[src/rtl/dmem_arbiter.sv]
// dmem_arbiter: shares one data memory between the core LSU (port 0)
// and the debug/loader port (port 1) with round-robin arbitration.
//
// Ports:
//   clk, rst_n          clock, asynchronous active-low reset
//   pN_req_*            valid/ready request (we, addr, wdata, size, unsigned)
//   pN_rsp_*            one-cycle response pulse (valid, rdata, err)
//   mem_*               memory strobes; mem_rdata is a combinational read
module dmem_arbiter #(
    parameter int MEM_DEPTH = 1024,
    parameter int ADDR_W    = 32
) (
    input  logic              clk,
    input  logic              rst_n,
    input  logic              p0_req_valid,
    output logic              p0_req_ready,
    input  logic              p0_req_we,
    input  logic [ADDR_W-1:0] p0_req_addr,
    input  logic [31:0]       p0_req_wdata,
    input  logic [1:0]        p0_req_size,
    input  logic              p0_req_unsigned,
    output logic              p0_rsp_valid,
    output logic [31:0]       p0_rsp_rdata,
    output logic              p0_rsp_err,
    input  logic              p1_req_valid,
    output logic              p1_req_ready,
    input  logic              p1_req_we,
    input  logic [ADDR_W-1:0] p1_req_addr,
    input  logic [31:0]       p1_req_wdata,
    input  logic [1:0]        p1_req_size,
    input  logic              p1_req_unsigned,
    output logic              p1_rsp_valid,
    output logic [31:0]       p1_rsp_rdata,
    output logic              p1_rsp_err,
    output logic [ADDR_W-1:0] mem_addr,
    output logic [31:0]       mem_wdata,
    output logic              mem_read,
    output logic              mem_write,
    output logic [1:0]        mem_size,
    output logic              mem_unsigned,
    input  logic [31:0]       mem_rdata
);

    typedef struct packed {
        logic              we;
        logic [ADDR_W-1:0] addr;
        logic [31:0]       wdata;
        logic [1:0]        size;
        logic              uns;
    } req_t;

    // One extra bit so the limit itself is representable.
    localparam logic [ADDR_W:0] ADDR_LIMIT = (ADDR_W+1)'(4 * MEM_DEPTH);

    logic        rr_ptr;
    logic        gnt0;
    logic        gnt1;
    logic        hs;
    req_t        req;
    logic        err;
    logic        rsp_v;
    logic        rsp_port;
    logic [31:0] rsp_rdata;
    logic        rsp_err;

    // rr_ptr names the port that wins a tie.
    assign gnt1 = p1_req_valid && (!p0_req_valid || rr_ptr);
    assign gnt0 = p0_req_valid && !gnt1;
    assign hs   = gnt0 || gnt1;

    assign p0_req_ready = gnt0;
    assign p1_req_ready = gnt1;

    always_comb begin
        req = '0;
        unique case (1'b1)
            gnt0: req = {p0_req_we, p0_req_addr, p0_req_wdata,
                         p0_req_size, p0_req_unsigned};
            gnt1: req = {p1_req_we, p1_req_addr, p1_req_wdata,
                         p1_req_size, p1_req_unsigned};
            default: req = '0;
        endcase
    end

    always_comb begin
        err = 1'b0;
        unique case (req.size)
            2'b00:   err = 1'b0;
            2'b01:   err = req.addr[0];
            2'b10:   err = |req.addr[1:0];
            default: err = 1'b1;
        endcase
        if ({1'b0, req.addr} >= ADDR_LIMIT) begin
            err = 1'b1;
        end
        if (!hs) begin
            err = 1'b0;
        end
    end

    assign mem_addr     = req.addr;
    assign mem_wdata    = req.wdata;
    assign mem_size     = req.size;
    assign mem_unsigned = req.uns;
    assign mem_read     = hs && !err && !req.we;
    assign mem_write    = hs && !err && req.we;

    always_ff @(posedge clk or negedge rst_n) begin
        if (!rst_n) begin
            rr_ptr    <= 1'b0;
            rsp_v     <= 1'b0;
            rsp_port  <= 1'b0;
            rsp_rdata <= '0;
            rsp_err   <= 1'b0;
        end else begin
            rsp_v     <= hs;
            rsp_port  <= gnt1;
            rsp_err   <= err;
            rsp_rdata <= mem_read ? mem_rdata : 32'h0;
            // Favour the loser next time: after a port-0 grant, port 1 wins.
            if (hs) begin
                rr_ptr <= gnt0;
            end
        end
    end

    assign p0_rsp_valid = rsp_v && !rsp_port;
    assign p1_rsp_valid = rsp_v && rsp_port;
    assign p0_rsp_rdata = p0_rsp_valid ? rsp_rdata : 32'h0;
    assign p1_rsp_rdata = p1_rsp_valid ? rsp_rdata : 32'h0;
    assign p0_rsp_err   = p0_rsp_valid && rsp_err;
    assign p1_rsp_err   = p1_rsp_valid && rsp_err;

endmodule
[config.mk]
export PLATFORM = asap7
export DESIGN_NAME = dmem_arbiter
export DESIGN_NICKNAME = d
export VERILOG_FILES = /design/src/rtl/dmem_arbiter.sv
export SDC_FILE = /design/constraint.sdc
export NUM_CORES = 1
export LEC_CHECK = 0
export ABC_AREA = 1
export BUFFER_PORTS_ARGS = -buffer_cell BUFx2_ASAP7_75t_R
export CORE_UTILIZATION = 44
export CORNER = BC
export DETAILED_ROUTE_END_ITERATION = 12
export GPL_TIMING_DRIVEN = 1
export PLACE_DENSITY = 0.87
export SETUP_SLACK_MARGIN = 30.0
export SLEW_MARGIN = 20
export SYNTH_ARGS = -nofsm -noshare
export SYNTH_HDL_FRONTEND = slang
export SYNTH_SLANG_ARGS = --single-unit
export TNS_END_PERCENT = 20
[constraint.sdc]
# times in ps, capacitances in fF
create_clock -name clk -period 300 [get_ports clk]
set_input_delay 0 -clock clk [delete_from_list [all_inputs] [get_ports clk]]
set_output_delay 0 -clock clk [all_outputs]
set_load 2 [all_outputs]
==> results of run 1 <==
[cell type report]
type	count	area share
Clock buffer	7	0.00997
Timing Repair Buffer	407	0.355
Clock inverter	1	0.000845
Multi-Input combinational cell	243	0.364
Inverter	128	0.0662
Sequential cell	36	0.158
Tie cell	36	0.0182
Tap cell	80	0.0270
[kinds of logic (layout without fill, tap and decap cells)]
logic type      Yosys count  after routing  synth area share
simple gates            174            174             0.410
buf+inv                 167            543             0.175
compound gates           69             69             0.164
flops                    36             36             0.250
other cells               1             36          0.000800
[critical path, stage by stage (launching register included)]
cell	delay (ps)
DFFASRHQNx1	45
BUFx6f	17
OAI21x1	15
BUFx6f	21
NOR2x1	11
NOR2x1	12
NAND2x1	14
NOR2x1	11
NAND2x1	13
NOR2x2	14
NAND3x2	15
BUFx12f	16
NOR2x2	6
BUFx3	17
[repair_timing]
action,in CTS,in global routing
hold buffers,77,0
resized for setup,11,8
cloned,1,0
pin swaps,1,4
setup endpoints to repair,1,17
setup buffers,4,2
hold endpoints to repair,71,0
[cells in the final DEF, fill, tap and decap left out]
master / synthesis / routed
BUFx2: 29 / 386
INVx1: 126 / 126
NOR2x1: 44 / 44
AO32x1: 44 / 43
AND3x1: 36 / 36
DFFASRHQNx1: 36 / 36
TIEHIx1: 1 / 36
AND2x2: 35 / 35
NOR3x2: 30 / 30
AOI211x1: 16 / 16
NAND2x1: 14 / 14
BUFx3: 2 / 11
BUFx6f: 2 / 7
OAI21x1: 5 / 5
BUFx4: 0 / 5
AOI21x1: 4 / 4
NAND3x1: 4 / 4
NOR2x2: 4 / 4
NOR3x1: 3 / 3
BUFx8: 0 / 3
NAND2x2: 2 / 2
INVx2: 1 / 1
INVx8: 1 / 1
AO32x2: 0 / 1
NAND3x2: 1 / 1
AND4x1: 1 / 1
INVx3: 0 / 1
BUFx12f: 4 / 1
BUFx4f: 2 / 1
[worst paths after layout]
check                              start       endpoint  slack [ps]  depth (start not counted)
hold reg to reg                   rr_ptr         rr_ptr          64                          3
hold / removal                     rst_n  rsp_rdata[13]        -0.4                          3
setup / recovery                  rr_ptr       mem_read          30                         13
min in group clk           mem_rdata[10]  rsp_rdata[10]         0.3                          5
max in group asynchronous          rst_n  rsp_rdata[11]         276                          3
setup reg to reg                  rr_ptr  rsp_rdata[19]          36                         13
[power groups by stage]
stage	Combinational, mW	Clock (mW)	Sequential, mW
6_report	0.313	0.133	0.105
5_1_grt	0.326	0.138	0.105
4_1_cts	0.310	0.134	0.105
3_5_place_dp	0.280	0	0.109
3_3_place_gp	0.277	0	0.109
2_1_floorplan	0.181	0	0.108
[state kept, by name (all words and copies together), names as in the netlist]
| name | count |
|---|---|
| rr_ptr | 1 |
| rsp_rdata | 32 |
| rsp_v | 1 |
| rsp_port | 1 |
| rsp_err | 1 |
[per-stage QoR]
| step | cells | cell area, sq um |
|---|---|---|
| after CTS | 936 | 85.9 |
| after floorplan | 482 | 56.2 |
| final | 938 | 86.3 |
| after detailed placement | 846 | 78.5 |
| after global routing | 938 | 86.3 |
| after global placement | 846 | 78.5 |
[per-layer routing]
metal  track usage  routed length (um)
M5          0.0757                 183
M2           0.216                 484
M6               0                   0
M7               0                   1
M4          0.0739                 280
M3           0.259                 887
==> out/qor.yml, run 1 <==
leakage_nw: 42.9
yosys.area.top_type_share: 0.250
setup_viol_count_final: 0
place_congestion: 0.732
cts_buffers: 5
grt_pass1_wl_um: 2890
grtUsageTotal: 0.127
setup_ws_ps: 30.1
ys_top_cells_by_area: "DFFASRHQNx1 (25%), NOR3x2 (16%), INVx1 (10%)"
hold_class: "input port to asynchronous set/reset pin"
status: "finished with violations"
antenna_cells: 0
multi_input_area_sq_um: 31.4
syn-cell-area_sq_um: 54.7
cts_sinks: 36
drv_cap: 0
synth_top_area_cell: "DFFASRHQNx1"
rsz0062_at_grt: "true"
pin_count: 311
crit_fanout: 8
totalWireLength_um: 1840
cts_tree: "built"
cp-end-kind: "primary output"
power_frac_comb: 0.569
holdWs_ps: -0.373
yosysMostFrequentCell: "INVx1"
final_core_util: 0.722
power_mw: 0.551
grt_pass1_vias: 5933
relSlewSlack: 0.461
grt_max_degree: 55
initial_utilization: 0.457
clock_path_buffers: 2
htreeDepth: 2
io_buffers: 310
synth.top_cells.by_count: "INVx1 (126), AO32x1 (44), NOR2x1 (44)"
crit_arrival_ps: 270
fin_crit_sh: 0.900
die_y_um: 13.1
yosys_warnings: 1
seq_area_sq_um: 13.6
clock_latency_ps: 41
cp-start-kind: "flip-flop"
synth-seq-area-share: 0.250
yosys_register_bits: 36
worst_pin_slew_ps: 173
netSwitchingPower_mw: 0.237
finalSetupTns_ps: 0
crit_required_ps: 300
die_x_um: 13.1
syn_inst: 447
peakVddDrop_uv: 2980
antenna_left: 0
maxSlewViolCount: 0
place_ws_ps: 35.0
route.detailed.drc: 0
vias: 5615
clkTransAtPathRegs_ps: 18
skew_ps: 3.00
async_flop_share: 1.00
core_area_sq_um: 120
power.density_nw_per_um2: 6390
swShare: 0.430
cts_root_buffer: "BUFx4"
drive_above_1_share: 0.571
fin_crit_ps: 270
drt_pre_antenna_iters: 3
critPathKind: "flip-flop to primary output"
drt-vias-per-instance: 5.99
fmax_ghz: 3.71
clkPwrFrac: 0.241
internal_power_mw: 0.314
avgRoutedWirePerCell_um: 1.96
synth_flop_cell: "DFFASRHQNx1"
dieArea_sq_um: 173
n_fill_cell: 574
seq_power_share: 0.191
dp_hpwl_um: 1480
ys_types: 25
grt_remaining_overflow: 0
dr.first_iter.drc_count: 40
hold_violations: 1
avgSynthCellArea_sq_um: 0.122
row_count: 40
violations: "negative hold slack"
area_growth_pct: 57.8
finalNetCount: 1029
Power figures use the tool's default switching activity.
==> inputs of run 2 (changes only) <==
RECOVER_POWER = 50   (was unset)
==> run 2 against run 1 <==
  * Power shrank 0.56%
  * The run still ends with negative hold slack unresolved
  * Routed wire length fell by 0.33%
  * Global-route usage did not move
  * Worst hold slack barely moved
  * Maximum frequency decreased by 2.7%
  * Register-to-register slack worse by 8 ps
  * Combinational power about the same
  * Cell area is 0.24% lower
  * Critical path type unchanged
  * Die area is the same
  * Clock power hardly changed
  * Count of clock-buffer cells in the layout unchanged
==> out/qor.yml, run 2 (same netlist as run 1, synthesis figures left out) <==
crit_required_ps: 300  # about the same
pin_count: 311  # unchanged
grt_max_degree: 55  # unchanged
dpl_cell_area_sq_um: 78.5  # unchanged
largest_reg_flops: 32  # unchanged
fin_crit_ps: 277  # was 270 ps
m2Wirelength_um: 486  # was 484 um
grt_remaining_overflow: 0  # unchanged
cts_root_buffer: "BUFx4"  # unchanged
antenna_cells: 0  # unchanged
status: "finished with violations"  # unchanged
drive_above_1_share: 0.570  # was 0.571
top_register: "rsp_rdata"  # unchanged
cp-start-kind: "flip-flop"  # unchanged
die_x_um: 13.1  # unchanged
core_area_sq_um: 120  # unchanged
drt_pre_antenna_iters: 5  # was 3
crit_fanout: 7  # was 8
fin_crit_sh: 0.924  # was 0.900
critPathKind: "flip-flop to primary output"  # unchanged
routed-wl-m4_um: 276  # was 280 um
place_congestion: 0.732  # unchanged
hold_violations: 1  # unchanged
power.density_nw_per_um2: 6370  # was 6390 nW/um^2
finalSetupTns_ps: 0  # unchanged
die_y_um: 13.1  # unchanged
cp-end-kind: "primary output"  # unchanged
antenna_left: 0  # unchanged
grt_pass1_wl_um: 2890  # unchanged
avgRoutedWirePerCell_um: 1.95  # was 1.96 um
vias: 5611  # was 5615
holdWs_ps: -0.362  # was -0.373 ps
fmax_ghz: 3.61  # was 3.71 GHz
dieArea_sq_um: 173  # unchanged
initial_utilization: 0.457  # unchanged
skew_ps: 2.92  # was 3.00 ps
worst_pin_slew_ps: 171  # was 173 ps
maxSlewViolCount: 0  # unchanged
relSlewSlack: 0.466  # was 0.461
drv_cap: 0  # unchanged
peakVddDrop_uv: 2980  # about the same
totalWireLength_um: 1830  # was 1840 um
route.detailed.drc: 0  # unchanged
cts_tree: "built"  # unchanged
dr.first_iter.drc_count: 58  # was 40
cts_sinks: 36  # unchanged
top_layer_used: "M7"  # unchanged
cts_buffers: 5  # unchanged
stdcell_area_sq_um: 86.1  # was 86.3 sq um
io_buffers: 310  # unchanged
grtUsageTotal: 0.127  # unchanged
hold_class: "input port to asynchronous set/reset pin"  # unchanged
setup_viol_count_final: 0  # unchanged
rsz0062_at_grt: "true"  # unchanged
wl_m3_um: 884  # was 887 um
clock_path_buffers: 2  # unchanged
final_common_cell: "BUFx2"  # unchanged
n_fill_cell: 572  # was 574
row_count: 40  # unchanged
htreeDepth: 2  # unchanged
grt_pass1_vias: 5933  # unchanged
finalNetCount: 1029  # unchanged
leakage_nw: 42.6  # was 42.9 nW
crit_arrival_ps: 277  # was 270 ps
final_cell_mix: "BUFx2 (391), INVx1 (127), NOR2x1 (44)"  # was BUFx2 (386), INVx1 (126), NOR2x1 (44)
clkTransAtPathRegs_ps: 17  # was 18 ps
area_growth_pct: 57.5  # was 57.8%
clock_latency_ps: 41  # about the same
dp_hpwl_um: 1480  # unchanged
violations: "negative hold slack"  # unchanged
drt-vias-per-instance: 5.98  # was 5.99
[run 2: final timing paths]
check	cells past startpoint	slack (ps)	startpoint	end
worst max-delay path	11	23	rr_ptr	mem_read
worst min-delay path	3	-0.4	rst_n	rsp_rdata[13]
worst max register to register	11	29	rr_ptr	rsp_rdata[19]
worst min register to register	3	68	rr_ptr	rr_ptr
max in group asynchronous	3	276	rst_n	rsp_rdata[11]
min in group clk	5	0.4	mem_rdata[10]	rsp_rdata[10]
[run 2: timing repair]
action	CTS	global route
pin swaps	1	4
setup endpoints to repair	1	17
cloned	1	0
setup buffers	4	2
resized for setup	11	8
endpoints found under the hold margin	71	0
hold buffers	77	0
[run 2: final cells by class]
class                      count  area (sq um)  area share
clock inverter                 1        0.0729    0.000847
tie                           36          1.57      0.0183
multi-input combinational    243          31.4       0.365
tap                           80          2.33      0.0271
clock buffer                   7         0.860     0.00999
timing repair buffer         407          30.5       0.354
inverter                     128          5.70      0.0662
sequential                    36          13.6       0.159
[run 2: metal layers]
layer / global-route usage / vias to the layer above
M7: 0 / -
M3: 0.259 / 527
M1: - / 2176
M5: 0.0757 / 2
M6: 0 / 2
M4: 0.0739 / 164
M2: 0.216 / 2740
[run 2: per-stage QoR]
stage	setup slack, ps	hold slack (ps)	util	cells	total power [mW]
2_1_floorplan	52.2	-16.9	-	482	0.289
3_3_place_gp	42.1	17.3	0.657	846	0.387
3_5_place_dp	35.0	17.4	0.657	846	0.389
4_1_cts	30.3	0.0835	0.719	936	0.548
5_1_grt	11.4	1.15	0.720	938	0.566
6_report	22.7	-0.362	0.720	938	0.548
[run 2: power breakdown]
group          switching, mW  internal, mW
registers           0.000567         0.104
logic                  0.175         0.136
clock network         0.0609        0.0715
[run 2: worst max-delay path: stages, from the launching register on]
cell and delay, ps:
DFFASRHQNx1 41, BUFx2 23, OAI21x1 15, BUFx2 27
NOR2x1 12, NOR2x1 17, AOI21x1 18, NOR3x2 18
NAND3x2 21, BUFx12f 16, NOR2x2 6, BUFx3 17
==> inputs of run 3 (changes only) <==
ABC_AREA = unset   (was 1)
CORE_UTILIZATION = 40   (was 44)
PLACE_DENSITY = 0.85   (was 0.87)
==> run 3 against run 2 <==
  * The run now ends clean
  * Power decreased by 11%
  * Final cell count down 9.5%
  * Combinational power is 9.3% lower
  * Core utilization is 2.4 points lower
  * Die area is 9.5% lower
  * Routed wire length is 7.2% lower
  * Critical path type unchanged
  * Largest cell class is now non-clock buffers
  * Largest power group unchanged
==> out/qor.yml, run 3 <==
status: "finished clean"  # was finished with violations
ys_types: 29  # was 25
top_register: "rsp_rdata"  # unchanged
critPathKind: "flip-flop to primary output"  # unchanged
synth_flop_cell: "DFFASRHQNx1"  # unchanged
largest_reg_flops: 32  # unchanged
yosys_warnings: 1  # unchanged
maxSlewViolCount: 0  # unchanged
io_buffers: 310  # unchanged
worst_pin_slew_ps: 144  # was 171 ps
crit_required_ps: 300  # about the same
dpl_cell_area_sq_um: 67.3  # was 78.5 sq um
final_cell_mix: "BUFx2 (405), AND3x1 (73), NOR2x1 (66)"  # was BUFx2 (391), INVx1 (127), NOR2x1 (44)
fin_crit_ps: 262  # was 277 ps
yosysMostFrequentCell: "AND3x1"  # was INVx1
drt_pre_antenna_iters: 4  # was 5
cts_sinks: 36  # unchanged
peakVddDrop_uv: 3420  # was 2980 uV
hold_class: "input port to asynchronous set/reset pin"  # unchanged
cts_root_buffer: "BUFx2"  # was BUFx4
cp_cell_sequence: "NAND2x2 -> NAND2x2 -> INVx3 -> AOI22x1 -> AND4x1 -> AND3x4 -> AND4x1 -> BUFx2"  # was BUFx2 -> OAI21x1 -> BUFx2 -> NOR2x1 -> NOR2x1 -> AOI21x1 -> NOR3x2 -> NAND3x2 -> BUFx12f -> NOR2x2 -> BUFx3
finalSetupTns_ps: 0  # unchanged
antenna_cells: 0  # unchanged
stdcell_area_sq_um: 74.8  # was 86.1 sq um
finalNetCount: 944  # was 1029
rsz0062_at_grt: "false"  # was true
vias: 5511  # was 5611
crit_arrival_ps: 262  # was 277 ps
worst_path_max_delay_cell: "DFFASRHQNx1"  # unchanged
setup_viol_count_final: 0  # unchanged
drive_above_1_share: 0.585  # was 0.570
row_count: 38  # was 40
ys_top_cells_by_area: "DFFASRHQNx1 (31%), AND3x1 (14%), NOR2x1 (13%)"  # was DFFASRHQNx1 (25%), NOR3x2 (16%), INVx1 (10%)
pin_count: 311  # unchanged
grt_pass1_vias: 5497  # was 5933
die_x_um: 12.5  # was 13.1 um
skew_ps: 2.62  # was 2.92 ps
startpoint: "rr_ptr"  # unchanged
dieArea_sq_um: 156  # was 173 sq um
totalWireLength_um: 1700  # was 1830 um
final_common_cell: "BUFx2"  # unchanged
synth.top_cells.by_count: "AND3x1 (73), NOR2x1 (66), AO21x1 (47)"  # was INVx1 (126), AO32x1 (44), NOR2x1 (44)
dp_hpwl_um: 1310  # was 1480 um
clkTransAtPathRegs_ps: 23  # was 17 ps
avgSynthCellArea_sq_um: 0.120  # was 0.122 sq um
place_congestion: 0.626  # was 0.732
core_area_sq_um: 107  # was 120 sq um
reg2reg_from: "rr_ptr"  # unchanged
r2r_slack_ps: 45  # was 29 ps
dr.first_iter.drc_count: 79  # was 58
syn-cell-area_sq_um: 44.2  # was 54.7 sq um
drv_cap: 0  # unchanged
area_growth_pct: 69.3  # was 57.5%
clock_latency_ps: 37  # was 41 ps
yosys.area.top_type_share: 0.309  # was 0.250
max_stage_delay_ps: 60  # was 41 ps
syn_inst: 368  # was 447
die_y_um: 12.5  # was 13.1 um
cp_num_buf_inv: 2  # was 4
yosys_register_bits: 36  # unchanged
grt_pass1_wl_um: 2510  # was 2890 um
crit_fanout: 18  # was 7
async_flop_share: 1.00  # unchanged
relSlewSlack: 0.550  # was 0.466
cp-start-kind: "flip-flop"  # unchanged
leakage_nw: 39.9  # was 42.6 nW
power.density_nw_per_um2: 6540  # was 6370 nW/um^2
fmax_ghz: 3.82  # was 3.61 GHz
antenna_left: 0  # unchanged
grt_remaining_overflow: 0  # unchanged
drt-vias-per-instance: 6.49  # was 5.98
cts_tree: "built"  # unchanged
synth-seq-area-share: 0.309  # was 0.250
route.detailed.drc: 0  # unchanged
cp-end-kind: "primary output"  # unchanged
cts_buffers: 5  # unchanged
hold_violations: 0  # was 1
critical_path.top_delay_family: "simple AND/OR/NAND/NOR gates"  # was buffers and inverters
htreeDepth: 2  # unchanged
grtUsageTotal: 0.126  # was 0.127
initial_utilization: 0.411  # was 0.457
grt_max_degree: 49  # was 55
avgRoutedWirePerCell_um: 2.00  # was 1.95 um
fin_crit_sh: 0.874  # was 0.924
synth_top_area_cell: "DFFASRHQNx1"  # unchanged
clock_path_buffers: 2  # unchanged
==> run 3: cell count changes in the layout (fill, tap and decap cells not counted), moves of 10 or more <==
| cell | change |
|---|---|
| INVx1 | -122 |
| AO21x1 | +47 |
| AND3x1 | +37 |
| AND2x2 | -34 |
| NOR3x2 | -30 |
| AO32x1 | -23 |
| NOR2x1 | +22 |
| AND4x1 | +19 |
| AOI211x1 | -16 |
| OR2x2 | +16 |
| BUFx2 | +14 |
| NAND2x1 | -11 |
| AND3x2 | +10 |
==> run 3: metal layers <==
layer  vias to the layer above  routed length, um  track usage
M1                        2087                  -            -
M3                         582                743        0.237
M5                           2                149       0.0633
M7                           -                  0            0
M6                           0                  0            0
M2                        2694                439        0.227
M4                         146                368       0.0958
==> run 3: layout make-up <==
cell class                 count  area, sq um
timing repair buffer         405         29.6
fill                         518         32.7
tie                           36         1.57
tap                           76         2.22
multi-input combinational    281         26.7
sequential                    36         13.6
inverter                       7        0.350
clock buffer                   8        0.685
==> run 3: path summary, 6_finish.rpt <==
path / to / cells after the start
min reg2reg: rr_ptr / 4
max reg2reg: rsp_rdata[24] / 9
min in group clk: rsp_rdata[29] / 5
max in group asynchronous: rsp_rdata[19] / 3
max: mem_write / 8
min: rsp_rdata[8] / 3
==> run 3: power breakdown <==
group / total [mW] / internal [mW] / switching [mW]
combinational: 0.282 / 0.139 / 0.143
clock: 0.101 / 0.0458 / 0.0555
sequential: 0.106 / 0.104 / 0.00217
total: 0.489 / 0.289 / 0.200
==> run 3: logic make-up (layout without fill, tap and decap cells) <==
logic type | after synthesis | count (layout) | synth area share
AOI/OAI and AO/OA | 80 | 82 | 0.183
buffers and inverters | 54 | 420 | 0.0944
DFF | 36 | 36 | 0.309
other | 1 | 36 | 0.000990
and+or+nand+nor | 197 | 199 | 0.412
==> run 3: worst reg2reg max path, stage by stage (launching register included) <==
cell and delay [ps]:
DFFASRHQNx1 60, NAND2x2 13, BUFx2 26, AND4x1 18, AO21x1 18, OAI22x1 11
AND4x2 35, BUFx3 25, AND3x2 23, BUFx2 13
==> run 3: through the flow <==
stage                     power [mW]  hold WS, ps  worst slack [ps]  utilization  cells
after floorplan                0.270        -16.9              80.3            -    403
after global placement         0.360         10.7              55.3        0.626    749
after detailed placement       0.362         10.8              48.7        0.626    749
after CTS                      0.485         3.35              31.3        0.693    845
after global routing           0.505         2.21              30.7        0.696    849
final                          0.489         2.50              37.9        0.696    849
==> run 3: what timing repair did <==
item                       4_1_cts  5_1_grt
gates cloned                     2        2
setup buffers                    3        2
hold buffers                    83        0
setup endpoints to repair        2        2
hold endpoints to repair        69        0
gates resized for setup          1        0
pin swaps                        5        2
